The PDK used here is ASAP7 with modified .lib files: the timing, capacitance and power values were changed, while the .lef, .gds and wire RC files are unchanged. All results below are for the modified .lib, and differ from what the original PDK gives.

<file path="src/rtl/sobel_edge.sv">
// Sobel |Gx|+|Gy| edge stage, 3-clock latency, zeroed frame border.
// Define SOBEL_THRESH_OUT_EN for a thresholded binary edge map.
module sobel_edge #(
    parameter int WIDTH = 8,
    parameter int H_RES = 80,
    parameter int V_RES = 60
) (
    input  logic             clk,
    input  logic             rstn,
    input  logic             i_vsync,
    input  logic             i_hsync,
    input  logic             i_de,
    input  logic [WIDTH-1:0] i_data,
    input  logic [WIDTH-1:0] i_thresh,
    output logic             o_vsync,
    output logic             o_hsync,
    output logic             o_de,
    output logic [WIDTH-1:0] o_data
);
    localparam int CW = (H_RES > 1) ? $clog2(H_RES) : 1;
    localparam int RW = (V_RES > 1) ? $clog2(V_RES) : 1;
    localparam int GW = WIDTH + 3;
    localparam logic [CW-1:0] COL_LAST = CW'(H_RES - 1);
    localparam logic [RW-1:0] ROW_LAST = RW'(V_RES - 1);

    logic [WIDTH-1:0] lb0 [H_RES];
    logic [WIDTH-1:0] lb1 [H_RES];
    logic [WIDTH-1:0] win [3][3];

    logic          vs_d;
    logic          frame_start;
    logic [CW-1:0] col, col_cur;
    logic [RW-1:0] row, row_cur;
    logic          border1, border2;

    logic signed [GW-1:0] gx, gy, gx_n, gy_n;
    logic [GW-1:0]        ax, ay, mag;
    logic [WIDTH-1:0]     result;
    logic [2:0]           vs_sr, hs_sr, de_sr;

    // A pixel arriving with the vsync edge is already col 0, row 0.
    assign frame_start = i_vsync & ~vs_d;
    assign col_cur     = frame_start ? '0 : col;
    assign row_cur     = frame_start ? '0 : row;

    always_ff @(posedge clk) begin
        if (i_de) begin
            lb0[col_cur] <= i_data;
            lb1[col_cur] <= lb0[col_cur];
        end
    end

    always_ff @(posedge clk or negedge rstn) begin
        if (!rstn) begin
            vs_d    <= 1'b0;
            col     <= '0;
            row     <= '0;
            border1 <= 1'b0;
            for (int r = 0; r < 3; r++)
                for (int c = 0; c < 3; c++)
                    win[r][c] <= '0;
        end else begin
            vs_d <= i_vsync;
            if (i_de) begin
                for (int r = 0; r < 3; r++) begin
                    win[r][0] <= win[r][1];
                    win[r][1] <= win[r][2];
                end
                win[0][2] <= lb1[col_cur];
                win[1][2] <= lb0[col_cur];
                win[2][2] <= i_data;
                border1   <= (row_cur < RW'(2)) || (col_cur < CW'(2));
                if (col_cur == COL_LAST) begin
                    col <= '0;
                    row <= (row_cur == ROW_LAST) ? row_cur : row_cur + RW'(1);
                end else begin
                    col <= col_cur + CW'(1);
                    row <= row_cur;
                end
            end else if (frame_start) begin
                col <= '0;
                row <= '0;
            end
        end
    end

    always_comb begin
        gx_n = GW'(win[0][2]) + (GW'(win[1][2]) << 1) + GW'(win[2][2])
             - GW'(win[0][0]) - (GW'(win[1][0]) << 1) - GW'(win[2][0]);
        gy_n = GW'(win[2][0]) + (GW'(win[2][1]) << 1) + GW'(win[2][2])
             - GW'(win[0][0]) - (GW'(win[0][1]) << 1) - GW'(win[0][2]);
    end

    always_ff @(posedge clk or negedge rstn) begin
        if (!rstn) begin
            gx      <= '0;
            gy      <= '0;
            border2 <= 1'b0;
        end else begin
            gx      <= gx_n;
            gy      <= gy_n;
            border2 <= border1;
        end
    end

    always_comb begin
        ax  = gx[GW-1] ? GW'(-gx) : GW'(gx);
        ay  = gy[GW-1] ? GW'(-gy) : GW'(gy);
        mag = ax + ay;
    end

`ifdef SOBEL_THRESH_OUT_EN
    always_comb begin
        result = '0;
        if (!border2 && (mag > GW'(i_thresh)))
            result = '1;
    end
`else
    logic unused_thresh;
    assign unused_thresh = ^i_thresh;

    always_comb begin
        result = '0;
        if (!border2)
            result = (|mag[GW-1:WIDTH]) ? '1 : mag[WIDTH-1:0];
    end
`endif

    always_ff @(posedge clk or negedge rstn) begin
        if (!rstn) begin
            vs_sr  <= '0;
            hs_sr  <= '0;
            de_sr  <= '0;
            o_data <= '0;
        end else begin
            vs_sr  <= {vs_sr[1:0], i_vsync};
            hs_sr  <= {hs_sr[1:0], i_hsync};
            de_sr  <= {de_sr[1:0], i_de};
            o_data <= result;
        end
    end

    assign o_vsync = vs_sr[2];
    assign o_hsync = hs_sr[2];
    assign o_de    = de_sr[2];

endmodule

</file>
<file path="config.mk">
export PLATFORM = asap7
export DESIGN_NAME = sobel_edge
export DESIGN_NICKNAME = d
export VERILOG_FILES = /design/src/rtl/sobel_edge.sv
export SDC_FILE = /design/constraint.sdc
export NUM_CORES = 2
export LEC_CHECK = 0
export BUFFER_PORTS_ARGS = -buffer_cell BUFx2_ASAP7_75t_R
export CORE_AREA = 1 1 48.4 48.6
export CORNER = TC
export CTS_BUF_LIST = BUFx4_ASAP7_75t_R BUFx8_ASAP7_75t_R
export DETAILED_ROUTE_END_ITERATION = 7
export DIE_AREA = 0 0 49.4 49.6
export HOLD_SLACK_MARGIN = 15.0
export SETUP_SLACK_MARGIN = 20.0
export SLEW_MARGIN = 10
export SYNTH_ARGS = -nofsm -noshare
export SYNTH_HDL_FRONTEND = slang
export SYNTH_SLANG_ARGS = --single-unit
export TC_NLDM_LIB_FILES = /design/modified/asap7sc7p5t_AO_RVT_TT_nldm_211120.lib /design/modified/asap7sc7p5t_INVBUF_RVT_TT_nldm_220122.lib /design/modified/asap7sc7p5t_OA_RVT_TT_nldm_211120.lib /design/modified/asap7sc7p5t_SIMPLE_RVT_TT_nldm_211120.lib /design/modified/asap7sc7p5t_SEQ_RVT_TT_nldm_220123.lib
</file>
<file path="constraint.sdc">
# times in ps, capacitances in fF
create_clock -name clk -period 890 [get_ports clk]
set_input_delay 89 -clock clk [delete_from_list [all_inputs] [get_ports clk]]
set_output_delay 89 -clock clk [all_outputs]
set_load 1 [all_outputs]
</file>
<file path="asap7_excerpts/config.mk">
# Excerpt of asap7/config.mk
# The design's config.mk overrides what is set with ?=.
export DONT_USE_CELLS          = *x1p*_ASAP7* *xp*_ASAP7*
export DONT_USE_CELLS          += SDF* ICG*
export MIN_ROUTING_LAYER       ?= M2
export MIN_CLK_ROUTING_LAYER   ?= M4
export MAX_ROUTING_LAYER       ?= M7
</file>
<file path="asap7_excerpts/tech.lef">
# Excerpt of asap7/lef/asap7_tech_1x_201209.lef
LAYER M1
  TYPE ROUTING ;
  DIRECTION VERTICAL ;
  PITCH 0.036 ;
  WIDTH 0.018 ;
END M1
LAYER M2
  TYPE ROUTING ;
  DIRECTION HORIZONTAL ;
  WIDTH 0.018 ;
  PITCH 0.045 0.036 ;
END M2
LAYER M3
  TYPE ROUTING ;
  DIRECTION VERTICAL ;
  PITCH 0.036 ;
  WIDTH 0.018 ;
END M3
LAYER M4
  TYPE ROUTING ;
  DIRECTION HORIZONTAL ;
  PITCH 0.048 ;
  WIDTH 0.024 ;
END M4
LAYER M5
  TYPE ROUTING ;
  DIRECTION VERTICAL ;
  PITCH 0.048 ;
  WIDTH 0.024 ;
END M5
LAYER M6
  TYPE ROUTING ;
  DIRECTION HORIZONTAL ;
  PITCH 0.064 ;
  WIDTH 0.032 ;
END M6
LAYER M7
  TYPE ROUTING ;
  DIRECTION VERTICAL ;
  PITCH 0.064 ;
  WIDTH 0.032 ;
  TYPE ROUTING ;
  DIRECTION VERTICAL ;
END M7
# Excerpt of asap7/lef/asap7sc7p5t_28_R_1x_220121a.lef
SITE asap7sc7p5t
  CLASS CORE ;
  SIZE 0.054 BY 0.270 ;
END asap7sc7p5t
</file>
<file path="asap7_excerpts/setRC.tcl">
# Excerpt of asap7/setRC.tcl
# kohm/um and fF/um, for estimates until the routed wires are extracted.
set_layer_rc -layer M2 -resistance 4.62311E-02 -capacitance 1.84542E-01
set_layer_rc -layer M3 -resistance 3.63251E-02 -capacitance 1.53955E-01
set_layer_rc -layer M4 -resistance 2.03083E-02 -capacitance 1.89434E-01
set_layer_rc -layer M5 -resistance 1.93005E-02 -capacitance 1.71593E-01
set_layer_rc -layer M6 -resistance 1.18619E-02 -capacitance 1.76146E-01
set_layer_rc -layer M7 -resistance 1.25311E-02 -capacitance 1.47030E-01
set_wire_rc -signal -resistance 3.23151E-02 -capacitance 1.73323E-01
set_wire_rc -clock -resistance 5.13971E-02 -capacitance 1.44549E-01
</file>
<file path="asap7_excerpts/modified/cells.lib">
/* Modified .lib (not the original ASAP7 values) */
/* Excerpt of the modified library that the flow read. Cells: for some kinds of gate, the type with
   the most total area after synthesis. It also covers part of the worst setup path after layout.
   Delay tables are given for some arcs of that path, cut to the rows and columns near its slews and
   loads. Of an arc's conditions, only those that set its delay on the path are kept. Further tables
   are examples, with their first few index points only. All files have the units and conditions of
   the first. Everything else is left out. */
/* /design/modified/asap7sc7p5t_AO_RVT_TT_nldm_211120.lib (modified) */
library (asap7sc7p5t_AO_RVT_TT_nldm_211120) {
  delay_model : table_lookup;
  capacitive_load_unit (1,ff);
  leakage_power_unit : "1pW";
  time_unit : "1ps";
  voltage_unit : "1V";
  nom_voltage : 0.7;
  lu_table_template (delay_template_7x7_x1) {
    variable_1 : input_net_transition;
    variable_2 : total_output_net_capacitance;
  }
  power_lut_template (power_template_7x7_x1) {
    variable_1 : input_transition_time;
    variable_2 : total_output_net_capacitance;
  }
  cell (AO21x1_ASAP7_75t_R) {
    area : 0.08748;
    leakage_power () {
      value : 98.2797;
    }
    pin (Y) {
      direction : output;
      function : "(A1 * A2) + (B)";
      timing () {
        related_pin : "A1";
        timing_sense : positive_unate;
        timing_type : combinational;
        cell_rise (delay_template_7x7_x1) {
          index_1 ("5, 10");
          index_2 ("0.72, 1.44, 2.88");
          values ( \
            "15.3139, 18.3197, 23.7814", \
            "16.3315, 19.3358, 24.7925" \
          );
        }
      }
      internal_power () {
        related_pin : "B";
        when : "(!A1 * !A2)";
        rise_power (power_template_7x7_x1) {
          index_1 ("5, 10, 20");
          index_2 ("0.72, 1.44");
          values ( \
            "0.0879326, 0.0914596", \
            "0.0843134, 0.0876412", \
            "0.0807673, 0.0835719" \
          );
        }
      }
    }
    pin (A1) {
      direction : input;
      capacitance : 0.750634;
    }
    pin (A2) {
      direction : input;
      capacitance : 0.769527;
    }
    pin (B) {
      direction : input;
      capacitance : 0.770495;
    }
  }
}
/* /design/modified/asap7sc7p5t_INVBUF_RVT_TT_nldm_220122.lib (modified) */
library (asap7sc7p5t_INVBUF_RVT_TT_nldm_211120) {
  lu_table_template (delay_template_7x7_x1) {
    variable_1 : input_net_transition;
    variable_2 : total_output_net_capacitance;
  }
  cell (BUFx2_ASAP7_75t_R) {
    area : 0.0729;
    leakage_power () {
      value : 73.67;
    }
    pin (Y) {
      direction : output;
      function : "A";
      timing () {
        related_pin : "A";
        timing_sense : positive_unate;
        timing_type : combinational;
        cell_rise (delay_template_7x7_x1) {
          index_1 ("5, 10, 20");
          index_2 ("1.44, 2.88");
          values ( \
            "17.9961, 21.5194", \
            "19.8851, 23.3345", \
            "23.3181, 26.7908" \
          );
        }
      }
    }
    pin (A) {
      direction : input;
      capacitance : 0.673192;
    }
  }
  cell (INVx1_ASAP7_75t_R) {
    area : 0.04374;
    leakage_power () {
      value : 46.5545;
    }
    pin (Y) {
      direction : output;
      function : "!A";
      timing () {
        related_pin : "A";
        timing_sense : negative_unate;
        timing_type : combinational;
        cell_rise (delay_template_7x7_x1) {
          index_1 ("20, 40, 80, 160, 320");
          index_2 ("0.72, 1.44, 2.88, 5.76");
          values ( \
            "10.7817, 14.1998, 19.6831, 30.1855", \
            "14.5916, 19.2497, 26.2596, 37.1646", \
            "19.6079, 26.1547, 36.0289, 50.5172", \
            "26.5656, 35.6234, 49.3467, 69.5368", \
            "36.1232, 48.3996, 67.2009, 95.6524" \
          );
        }
      }
    }
    pin (A) {
      direction : input;
      capacitance : 0.570334;
    }
  }
}
/* /design/modified/asap7sc7p5t_OA_RVT_TT_nldm_211120.lib (modified) */
library (asap7sc7p5t_OA_RVT_TT_nldm_211120) {
  lu_table_template (delay_template_7x7_x1) {
    variable_1 : input_net_transition;
    variable_2 : total_output_net_capacitance;
  }
  cell (OA21x2_ASAP7_75t_R) {
    area : 0.10206;
    leakage_power () {
      value : 85.3546;
    }
    pin (Y) {
      direction : output;
      function : "(A1 * B) + (A2 * B)";
      timing () {
        related_pin : "A1";
        timing_sense : positive_unate;
        timing_type : combinational;
        cell_rise (delay_template_7x7_x1) {
          index_1 ("5, 10, 20");
          index_2 ("1.44, 2.88");
          values ( \
            "18.5107, 21.7472", \
            "19.8454, 23.0797", \
            "22.7505, 25.9356" \
          );
        }
      }
    }
    pin (A1) {
      direction : input;
      capacitance : 0.593512;
    }
    pin (A2) {
      direction : input;
      capacitance : 0.625833;
    }
    pin (B) {
      direction : input;
      capacitance : 0.61274;
    }
  }
}
/* /design/modified/asap7sc7p5t_SIMPLE_RVT_TT_nldm_211120.lib (modified) */
library (asap7sc7p5t_SIMPLE_RVT_TT_nldm_211120) {
  lu_table_template (delay_template_7x7_x1) {
    variable_1 : input_net_transition;
    variable_2 : total_output_net_capacitance;
  }
  power_lut_template (power_template_7x7_x1) {
    variable_1 : input_transition_time;
    variable_2 : total_output_net_capacitance;
  }
  cell (AND2x2_ASAP7_75t_R) {
    area : 0.08748;
    leakage_power () {
      value : 124.322;
    }
    pin (Y) {
      direction : output;
      function : "(A * B)";
    }
    pin (A) {
      direction : input;
      capacitance : 0.65249;
    }
    pin (B) {
      direction : input;
      capacitance : 0.710535;
    }
  }
  cell (AND3x1_ASAP7_75t_R) {
    area : 0.08748;
    pin (Y) {
      direction : output;
      function : "(A * B * C)";
      timing () {
        related_pin : "B";
        timing_sense : positive_unate;
        timing_type : combinational;
        cell_rise (delay_template_7x7_x1) {
          index_1 ("10, 20, 40");
          index_2 ("2.88, 5.76, 11.52");
          values ( \
            "49.0373, 65.9495, 98.6455", \
            "52.228, 69.1229, 101.832", \
            "58.1189, 75.1153, 107.837" \
          );
        }
      }
    }
    pin (A) {
      direction : input;
      capacitance : 0.796169;
    }
    pin (B) {
      direction : input;
      capacitance : 0.74657;
    }
    pin (C) {
      direction : input;
      capacitance : 0.745591;
    }
  }
  cell (FAx1_ASAP7_75t_R) {
    area : 0.20412;
    leakage_power () {
      value : 163.386;
    }
    pin (CON) {
      direction : output;
      function : "(!A * !B) + (!A * !CI) + (!B * !CI)";
      timing () {
        related_pin : "CI";
        timing_sense : negative_unate;
        timing_type : combinational;
        when : "(A * !B)";
        cell_fall (delay_template_7x7_x1) {
          index_1 ("40, 80");
          index_2 ("0.72, 1.44");
          values ( \
            "31.0408, 37.6922", \
            "40.5468, 49.2105" \
          );
        }
      }
    }
    pin (SN) {
      direction : output;
      function : "(A * B * !CI) + (A * !B * CI) + (!A * B * CI) + (!A * !B * !CI)";
    }
    pin (A) {
      direction : input;
      capacitance : 2.13754;
    }
    pin (B) {
      direction : input;
      capacitance : 2.33615;
    }
    pin (CI) {
      direction : input;
      capacitance : 1.74852;
    }
  }
  cell (MAJx2_ASAP7_75t_R) {
    area : 0.13122;
    pin (Y) {
      direction : output;
      function : "(A * B) + (A * C) + (B * C)";
      timing () {
        related_pin : "B";
        timing_sense : positive_unate;
        timing_type : combinational;
        when : "(A * !C)";
        cell_fall (delay_template_7x7_x1) {
          index_1 ("40, 80");
          index_2 ("1.44, 2.88");
          values ( \
            "49.8094, 54.2793", \
            "62.3049, 67.017" \
          );
        }
      }
    }
    pin (A) {
      direction : input;
      capacitance : 0.699213;
    }
    pin (B) {
      direction : input;
      capacitance : 1.31942;
    }
    pin (C) {
      direction : input;
      capacitance : 1.12204;
    }
  }
  cell (NAND2x1_ASAP7_75t_R) {
    area : 0.08748;
    leakage_power () {
      value : 72.076;
    }
    pin (Y) {
      direction : output;
      function : "(!A) + (!B)";
      timing () {
        related_pin : "A";
        timing_sense : negative_unate;
        timing_type : combinational;
        cell_rise (delay_template_7x7_x1) {
          index_1 ("5, 10");
          index_2 ("0.72, 1.44, 2.88");
          values ( \
            "14.943, 19.2115, 27.5368", \
            "17.4132, 21.8218, 30.1193" \
          );
        }
      }
      internal_power () {
        related_pin : "B";
        rise_power (power_template_7x7_x1) {
          index_1 ("5, 10");
          index_2 ("0.72, 1.44");
          values ( \
            "0.209407, 0.217737", \
            "0.201168, 0.207695" \
          );
        }
      }
    }
    pin (A) {
      direction : input;
      capacitance : 1.24763;
    }
    pin (B) {
      direction : input;
      capacitance : 1.24782;
    }
  }
  cell (NOR2x1_ASAP7_75t_R) {
    area : 0.08748;
    leakage_power () {
      value : 43.4933;
    }
    pin (Y) {
      direction : output;
      function : "(!A * !B)";
      timing () {
        related_pin : "A";
        timing_sense : negative_unate;
        timing_type : combinational;
        cell_rise (delay_template_7x7_x1) {
          index_1 ("5, 10");
          index_2 ("0.72, 1.44");
          values ( \
            "9.30614, 12.1194", \
            "10.8138, 13.6492" \
          );
        }
      }
    }
    pin (A) {
      direction : input;
      capacitance : 1.11151;
    }
    pin (B) {
      direction : input;
      capacitance : 1.12907;
    }
  }
  cell (OR2x2_ASAP7_75t_R) {
    area : 0.08748;
    leakage_power () {
      value : 102.126;
    }
    pin (Y) {
      direction : output;
      function : "(A) + (B)";
      timing () {
        related_pin : "A";
        timing_sense : positive_unate;
        timing_type : combinational;
        cell_rise (delay_template_7x7_x1) {
          index_1 ("5, 10, 20");
          index_2 ("1.44, 2.88");
          values ( \
            "27.6613, 32.7052", \
            "30.2989, 35.3665", \
            "35.3332, 40.3355" \
          );
        }
      }
    }
    pin (A) {
      direction : input;
      capacitance : 0.506717;
    }
    pin (B) {
      direction : input;
      capacitance : 0.520764;
    }
  }
  cell (TIEHIx1_ASAP7_75t_R) {
    area : 0.04374;
    leakage_power () {
      value : 0.534868;
    }
    pin (H) {
      direction : output;
      function : "1";
    }
  }
  cell (XNOR2x2_ASAP7_75t_R) {
    area : 0.16038;
    leakage_power () {
      value : 160.845;
    }
    pin (Y) {
      direction : output;
      function : "(A * B) + (!A * !B)";
      timing () {
        related_pin : "A";
        timing_sense : positive_unate;
        timing_type : combinational;
        when : "B";
        cell_rise (delay_template_7x7_x1) {
          index_1 ("5, 10, 20");
          index_2 ("1.44, 2.88, 5.76");
          values ( \
            "28.6004, 33.4272, 41.7162", \
            "30.1084, 34.9345, 43.2252", \
            "33.0446, 37.8547, 46.1146" \
          );
        }
      }
    }
    pin (A) {
      direction : input;
      capacitance : 0.972655;
    }
    pin (B) {
      direction : input;
      capacitance : 0.940348;
    }
  }
}
/* /design/modified/asap7sc7p5t_SEQ_RVT_TT_nldm_220123.lib (modified) */
library (asap7sc7p5t_SEQ_RVT_TT_nldm_220123) {
  lu_table_template (delay_template_7x7) {
    variable_1 : input_net_transition;
    variable_2 : total_output_net_capacitance;
  }
  power_lut_template (passive_power_template_7x1) {
    variable_1 : input_transition_time;
  }
  cell (DFFASRHQNx1_ASAP7_75t_R) {
    area : 0.37908;
    pin (QN) {
      direction : output;
      function : "IQN";
      timing () {
        related_pin : "CLK";
        timing_sense : non_unate;
        timing_type : rising_edge;
        cell_fall (delay_template_7x7) {
          index_1 ("10, 20, 40");
          index_2 ("1.44, 2.88, 5.76, 11.52");
          values ( \
            "60.4565, 69.6349, 83.1982, 105.034", \
            "63.8491, 73.0293, 86.5951, 108.433", \
            "69.5707, 78.7536, 92.3235, 114.176" \
          );
        }
      }
    }
    pin (CLK) {
      direction : input;
      capacitance : 0.425867;
    }
    pin (D) {
      direction : input;
      capacitance : 0.516745;
    }
    pin (RESETN) {
      direction : input;
      capacitance : 0.680607;
    }
    pin (SETN) {
      direction : input;
      capacitance : 0.993094;
    }
    ff (IQN,IQNN) {
      clear : "!SETN";
      clocked_on : "CLK";
      next_state : "!D";
      preset : "!RESETN";
    }
  }
  cell (DFFHQNx1_ASAP7_75t_R) {
    area : 0.2916;
    leakage_power () {
      value : 119.463;
    }
    pin (QN) {
      direction : output;
      function : "IQN";
    }
    pin (CLK) {
      direction : input;
      capacitance : 0.436757;
      internal_power () {
        when : "(!D * !QN)";
        fall_power (passive_power_template_7x1) {
          index_1 ("5, 10");
          values ( \
            "0.814849, 0.809975" \
          );
        }
      }
    }
    pin (D) {
      direction : input;
      capacitance : 0.514116;
    }
    ff (IQN,IQNN) {
      clocked_on : "CLK";
      next_state : "!D";
    }
  }
}
</file>
(results with the modified .lib)
==> Word level (Yosys, flattened, before mapping) <==
Memory sizes are Yosys's and may differ from the RTL's. A register that Yosys moved wholly into a read port is not among the register bits.
Cells that the tools add are included.
{ "classes": {"addsub": 15, "multipliers": 0, "div": 0, "n_lt_le_gt_ge": 2, "n_eq_ne": 2, "n_shift": 0, "mux": 13, "bitwise_logic": 2, "reduce_logical": 3} }
{ "op_table": {"columns": ["operator", "n"], "rows": [
  ["subtractor 11 x 8 -> 11 bit", 4],
  ["two-way mux 6 bit", 4],
  ["adder 10 x 8 -> 11 bit", 2],
  ["two-way mux 11 bit", 2],
  ["negator 11 bit", 2],
  ["subtractor 11 x 9 -> 11 bit", 2],
  ["two-way mux 7 bit", 3],
  ["adder 8 x 9 -> 10 bit", 2],
  ["two-way mux 8 bit", 2],
  ["adder 11 bit", 1],
  ["adder 7 x 1 -> 7 bit (second input constant)", 1],
  ["== test 7 bit (second input constant)", 1],
  ["less-than comparator 7 x 2 -> 1 bit (second input constant)", 1],
  ["adder 6 x 1 -> 6 bit (second input constant)", 1],
  ["== test 6 bit (second input constant)", 1],
  ["less-than comparator 6 x 2 -> 1 bit (second input constant)", 1],
  ["OR reduction 3 bit", 1],
  ["two-way mux 1 bit", 2],
  ["AND 1 bit", 1],
  ["logical NOT 1 bit", 1],
  ["logical OR 1 bit", 1],
  ["inverter 1 bit", 1]
]} }
{ "totals": {"reg_bits": 119, "latchBits": 0, "mem_bits_rw": 1280, "romBits": 0, "in_bits": 21, "out_inout_bits": 11, "elab_cells": 58, "memories": 2} }
{ "mem_list": {"columns": ["memory", "words", "width", "read_ports", "rd_ports_with_merged_regs", "wr", "line", "text"], "rows": [
  ["lb0", 80, 8, 1, 0, 1, "26", "logic [WIDTH-1:0] lb0 [H_RES];"],
  ["lb1", 80, 8, 1, 1, 1, "27", "logic [WIDTH-1:0] lb1 [H_RES];"]
]} }

==> Depth between registers and ports, before layout <==
{ "depth": {"depth_word": 7, "mapped_depth": 17} }

==> Worst setup path after synthesis <==
OpenSTA, ideal clock, no wires.
{ "synth_path": {"kind": "register to register", "start": "reg win[0] (netlist name)", "end": "reg gy[10]", "arrival_time_ps": 780.7, "t_required_ps": 881.5, "slack_ps": 100.8, "path_stages_with_launch": 18, "n_path_buf": 0, "period_less_slack_ps": 789.2, "path_cell_list": "DFFASRHQNx1 -> INVx1 -> FAx1 -> INVx1 -> FAx1 -> INVx1 -> FAx1 -> INVx1 -> AND3x1 -> FAx1 -> INVx1 -> FAx1 -> MAJx2 -> MAJx2 -> MAJx2 -> MAJx2 -> MAJx2 -> MAJx2"} }
{ "synth_via": {"elab_chain_len": 4} }
{ "synth_lines": {"columns": ["item", "line", "text"], "rows": [
  ["start: declaration", "28", "logic [WIDTH-1:0] win [3][3];"],
  ["start signal: indexed assignment", "66", "win[r][0] <= win[r][1];"],
  ["start signal: indexed assignment", "67", "win[r][1] <= win[r][2];"],
  ["adder 10 x 8 -> 11 bit", "90", "gy_n = GW'(win[2][0]) + (GW'(win[2][1]) << 1) + GW'(win[2][2])"],
  ["subtractor 11 x 8 -> 11 bit", "91", "- GW'(win[0][0]) - (GW'(win[0][1]) << 1) - GW'(win[0][2]);"],
  ["subtractor 11 x 9 -> 11 bit", "91", null],
  ["subtractor 11 x 8 -> 11 bit", "91", null],
  ["net gy_n[10]", "36", "logic signed [GW-1:0] gx, gy, gx_n, gy_n;"],
  ["end signal: assignment", "101", "gy <= gy_n;"],
  ["end: declaration", "36", null]
]} }
The timed path passes the listed nets, and every way through them passes these cells.
A chain may end at the register's enable or synchronous reset.

==> Worst setup path in the final report <==
Same ends and word-level chain as after synthesis.

==> Cells and area after synthesis, for the excerpt's cell types <==
{ "synth_cells_by_type": {"columns": ["lib_cell", "n", "total_area_um2"], "rows": [
  ["DFFHQNx1", 1280, 373.248],
  ["AO21x1", 975, 85.293],
  ["NAND2x1", 953, 83.368],
  ["OA21x2", 579, 59.093],
  ["DFFASRHQNx1", 125, 47.385],
  ["BUFx2", 634, 46.219],
  ["NOR2x1", 515, 45.052],
  ["AND2x2", 412, 36.042],
  ["INVx1", 368, 16.096],
  ["FAx1", 66, 13.472],
  ["AND3x1", 137, 11.985],
  ["XNOR2x2", 41, 6.576],
  ["OR2x2", 59, 5.161],
  ["MAJx2", 28, 3.674],
  ["TIEHIx1", 1, 0.044],
  ["types not in the excerpt (36)", 1165, 170.178],
  ["all cells", 7338, 1002.885]
]} }

==> Cell delays on the worst setup path of the routed design <==
With extracted wires. A load is pins plus wire; the timer also models wire resistance, so a delay can differ from the table's value at that load.
{ "layout_launch": {"kind": "register to register", "launch_clk_at_ps": 122.2} }
{ "layout_arcs": {"columns": ["lib_cell", "pins", "edge_in_out", "wire_delay_in_ps", "input_transition_ps", "fanout", "load_fF", "cell_delay_ps"], "rows": [
  ["DFFASRHQNx1", "CLK to QN", "rise to fall", 0.0, 15.9, 3, 4.28, 78.0],
  ["INVx1", "A to Y", "fall to rise", 0.4, 49.9, 2, 2.95, 28.9],
  ["FAx1", "A to SN", "rise to fall", 0.2, 34.8, 3, 3.65, 128.0],
  ["INVx1", "A to Y", "fall to rise", 0.2, 139.1, 1, 1.78, 36.1],
  ["FAx1", "CI to CON", "rise to fall", 0.1, 43.4, 1, 0.61, 30.8],
  ["INVx1", "A to Y", "fall to rise", 0.0, 44.1, 1, 2.18, 23.6],
  ["FAx1", "A to SN", "rise to fall", 0.1, 28.2, 1, 0.61, 53.3],
  ["INVx1", "A to Y", "fall to rise", 0.0, 45.5, 2, 2.36, 24.9],
  ["AND3x1", "B to Y", "rise to rise", 0.2, 29.8, 2, 3.34, 57.7],
  ["FAx1", "A to CON", "rise to fall", 0.3, 52.9, 2, 1.87, 41.2],
  ["INVx1", "A to Y", "fall to rise", 0.1, 51.8, 1, 2.21, 25.4],
  ["FAx1", "A to CON", "rise to fall", 0.1, 30.3, 2, 2.58, 40.6],
  ["MAJx2", "B to Y", "fall to fall", 0.2, 60.6, 1, 1.20, 55.4],
  ["MAJx2", "C to Y", "fall to fall", 0.1, 18.9, 2, 2.22, 42.1],
  ["MAJx2", "C to Y", "fall to fall", 0.1, 23.7, 1, 1.30, 40.9],
  ["MAJx2", "C to Y", "fall to fall", 0.2, 20.1, 2, 2.43, 43.2],
  ["MAJx2", "C to Y", "fall to fall", 0.2, 24.9, 1, 1.22, 41.0],
  ["MAJx2", "C to Y", "fall to fall", 0.1, 20.0, 1, 0.58, 37.4]
]} }
{ "layout_path_end": {"arrival_time_ps": 953.6, "t_required_ps": 1007.8, "slack_ps": 54.2} }

(results with the modified .lib)
==> impl_metrics.env <==
export IMPL_use_m4_pct=3.29
export IMPL_use_m2_pct=30.8
export IMPL_outcome="complete, no violations"
export IMPL_root_buffer="BUFx8"
export IMPL_instances_no_fill=7766
export IMPL_seq_power_share_pct=41.3
export IMPL_hpwl_um=16400
export IMPL_p_int_mw=5.94
export IMPL_die_x_um=49.4
export IMPL_syn_inst=7338
export IMPL_grt_pass1_vias=59200
export IMPL_final_common_cell="DFFHQNx1"
export IMPL_critPathMaxFanout=3
export IMPL_setup_worst_path_start_class="flip-flop"
export IMPL_timing_final_crit_period_ps=836
export IMPL_ios=32
export IMPL_grt_pass1_wl_um=38000
export IMPL_drv_slew=0
export IMPL_cts_tree="built"
export IMPL_drt_wl_total_um=26700
export IMPL_async_reset_ff_share_pct=8.90
export IMPL_most_common_layout_cells="DFFHQNx1 (1280), AO21x1 (971), NAND2x1 (953), OA21x2 (579), NOR2x1 (515)"
export IMPL_fillers=10700
export IMPL_grt_util_m3_pct=25.6
export IMPL_dieArea_um2=2450
export IMPL_cts_buffer_depth=3
export IMPL_drive_gt1_share_pct=31.1
export IMPL_synth_ff_type="DFFHQNx1"
export IMPL_die_y_um=49.6
export IMPL_swShare_pct=32.1
export IMPL_critPathRequiredTime_ps=1008
export IMPL_p_switching_mw=2.81
export IMPL_multi_input_area_um2=516
export IMPL_setup_tns_ps=0
export IMPL_power_total_mw=8.75
export IMPL_synth_area_um2=1000
export IMPL_synth_distinct_cells=51
export IMPL_portBuffers=23
export IMPL_globalRouteOverflowTotal=0
export IMPL_clock_skew_ps=11.5
export IMPL_viasPerCell=8.87
export IMPL_clock_sinks=1405
export IMPL_post_synth_top_area_cell="DFFHQNx1"
export IMPL_syn_avg_cell_area_um2=0.137
export IMPL_drt_antenna_violating_nets=0
export IMPL_drv_cap=0
export IMPL_grt_use_total_pct=12.7
export IMPL_drt_pass1_iterations=5
export IMPL_first_iter_violations=1503
export IMPL_ys_top_cells_by_area="DFFHQNx1 (37%), AO21x1 (8.5%), NAND2x1 (8.3%)"
export IMPL_rsz0062_at_grt="false"
export IMPL_finalSetupViolations=0
export IMPL_hold_viol=0
export IMPL_relSlewSlack_pct=2.70
export IMPL_nNetsFinal=7306
export IMPL_place_inst=7495
export IMPL_fin_ws_ps=54.2
export IMPL_arrival_ps=954
export IMPL_powerDensity_nw_per_um2=8450
export IMPL_max_freq_ghz=1.20
export IMPL_yosysSeqAreaShare_pct=41.9
export IMPL_cts_buffers=142
export IMPL_ys_ff_latch=1405
export IMPL_clkSlewWorstSetupHoldPaths_ps=18
export IMPL_tightestPinTransition_ps=311
export IMPL_area_growth_pct=3.18
export IMPL_grt_busiest_layer="M2"
export IMPL_ff_latch_area_um2=421
export IMPL_ir_worst_vdd_v=0.00641
export IMPL_grt_max_degree=100
export IMPL_worst_skew_pair_late_latency_ps=126
export IMPL_coreArea_um2=2250
export IMPL_dr_total_vias=68900
export IMPL_dp_slack_ps=56.4
export IMPL_start_util_pct=44.6
export IMPL_yosysWarnings=1
export IMPL_htreeDepth=4
export IMPL_wl_per_cell_um=3.44
export IMPL_fin_crit_sh_pct=93.9
export IMPL_row_count=176
export IMPL_yosysTopAreaCellShare_pct=37.2
export IMPL_power_frac_clock_pct=18.2
export IMPL_criticalPathCategory="reg2reg"
export IMPL_place_gp_congestion=0.575
export IMPL_end_kind="flip-flop"
export IMPL_combPwrFrac_pct=40.5
export IMPL_hp_class="in2reg"
export IMPL_n_antenna_cell=0
export IMPL_total_leakage_power_nw=582
export IMPL_drc=0
export IMPL_cts_repair_resized=0
==> cell families after synthesis <==
| logic type | after synthesis | synth area share (%) |
|---|---|---|
| compound gates | 2521 | 29.2 |
| xor+xnor | 69 | 1.10 |
| fa+ha+maj | 94 | 1.71 |
| buf+inv | 1046 | 6.61 |
| flops | 1405 | 41.9 |
| other cells | 1 | 0.00436 |
| simple gates | 2202 | 19.4 |
==> path summary, 6_finish.rpt <==
path	start	to	slack, ps	cells past startpoint
max in group asynchronous	rstn	win[41]	671	5
min in group asynchronous	rstn	o_data[2]	43	4
hold / removal	i_de	de_sr[0]	35	3
hold reg to reg	vs_sr[1]	vs_sr[2]	42	1
setup / recovery	win[0]	gy[10]	54	17
setup reg to reg	win[0]	gy[10]	54	17
==> per-layer routing <==
metal  share of wire, %  vias to the layer above  routed length, µm
M2                   39                    39700              10400
M4                   11                      439               2860
M6                0.056                        0                 15
M7                    0                        -                  0
M1                    -                    24600                  -
M5                  2.1                       10                572
M3                   48                     4195              12900
==> power groups by stage <==
stage / Clock [mW] / Sequential [mW] / Combinational (mW)
floorplan: 0 / 3.67 / 3.12
CTS: 1.60 / 3.61 / 3.53
global route: 1.66 / 3.62 / 3.67
detailed placement: 0 / 3.71 / 3.52
global placement: 0 / 3.70 / 3.50
finish: 1.59 / 3.61 / 3.54
==> critical path: stages (launching register included) <==
cell and delay (ps):
DFFASRHQNx1 78, INVx1 29, FAx1 128, INVx1 36
FAx1 31, INVx1 24, FAx1 53, INVx1 25
AND3x1 58, FAx1 41, INVx1 25, FAx1 41
MAJx2 55, MAJx2 42, MAJx2 41, MAJx2 43
MAJx2 41, MAJx2 37
==> through the flow <==
stage	hold slack, ps	instance area, µm²	util, %
2_1_floorplan	45.9	1010	-
3_3_place_gp	46.1	999	44.4
3_5_place_dp	46.2	999	44.4
4_1_cts	15.5	1030	46.0
5_1_grt	20.1	1030	46.0
6_report	34.6	1030	46.0
==> area by class of cell <==
cell class / count / share of cell area (%)
clock buffers: 183 / 2.90
tie cells: 125 / 0.528
well taps: 441 / 1.24
multi-input cells: 4886 / 49.9
repair buffers: 291 / 2.88
clock inverters: 67 / 0.378
inverters: 368 / 1.56
flip-flops and latches: 1405 / 40.6
==> what timing repair did <==
action | CTS | global route
setup endpoints to repair | 0 | 0
hold endpoints to repair | 96 | 0
setup buffers | 0 | 0
hold buffers | 17 | 0
==> cell usage after synthesis, types with 10 or more instances <==
library cell,number
OR3x1,57
MAJx2,28
OR4x1,18
AOI21x1,55
AOI22x1,15
NAND2x1,953
OA211x2,275
OAI22x1,21
AOI221x1,10
NOR2x1,515
DFFHQNx1,1280
AO222x2,24
OA21x2,579
BUFx3,40
OR2x2,59
AO31x2,13
AO22x1,24
FAx1,66
AND2x2,412
XNOR2x2,41
OR5x1,19
AO221x1,120
BUFx2,634
AND3x1,137
AO21x1,975
OAI21x1,86
AO32x1,30
OA31x2,236
XOR2x2,27
INVx1,368
OA33x2,17
OA222x2,14
DFFASRHQNx1,125
==> registers in the layout, indices dropped and copies added, names as in the netlist <==
register and flops:
lb0 640, gy 11, row 6, win 72, col 7, border1 1, de_sr 3, gx 10
border2 1, vs_sr 3, hs_sr 3, o_data 8, lb1 640
Power figures use the tool's default switching activity.
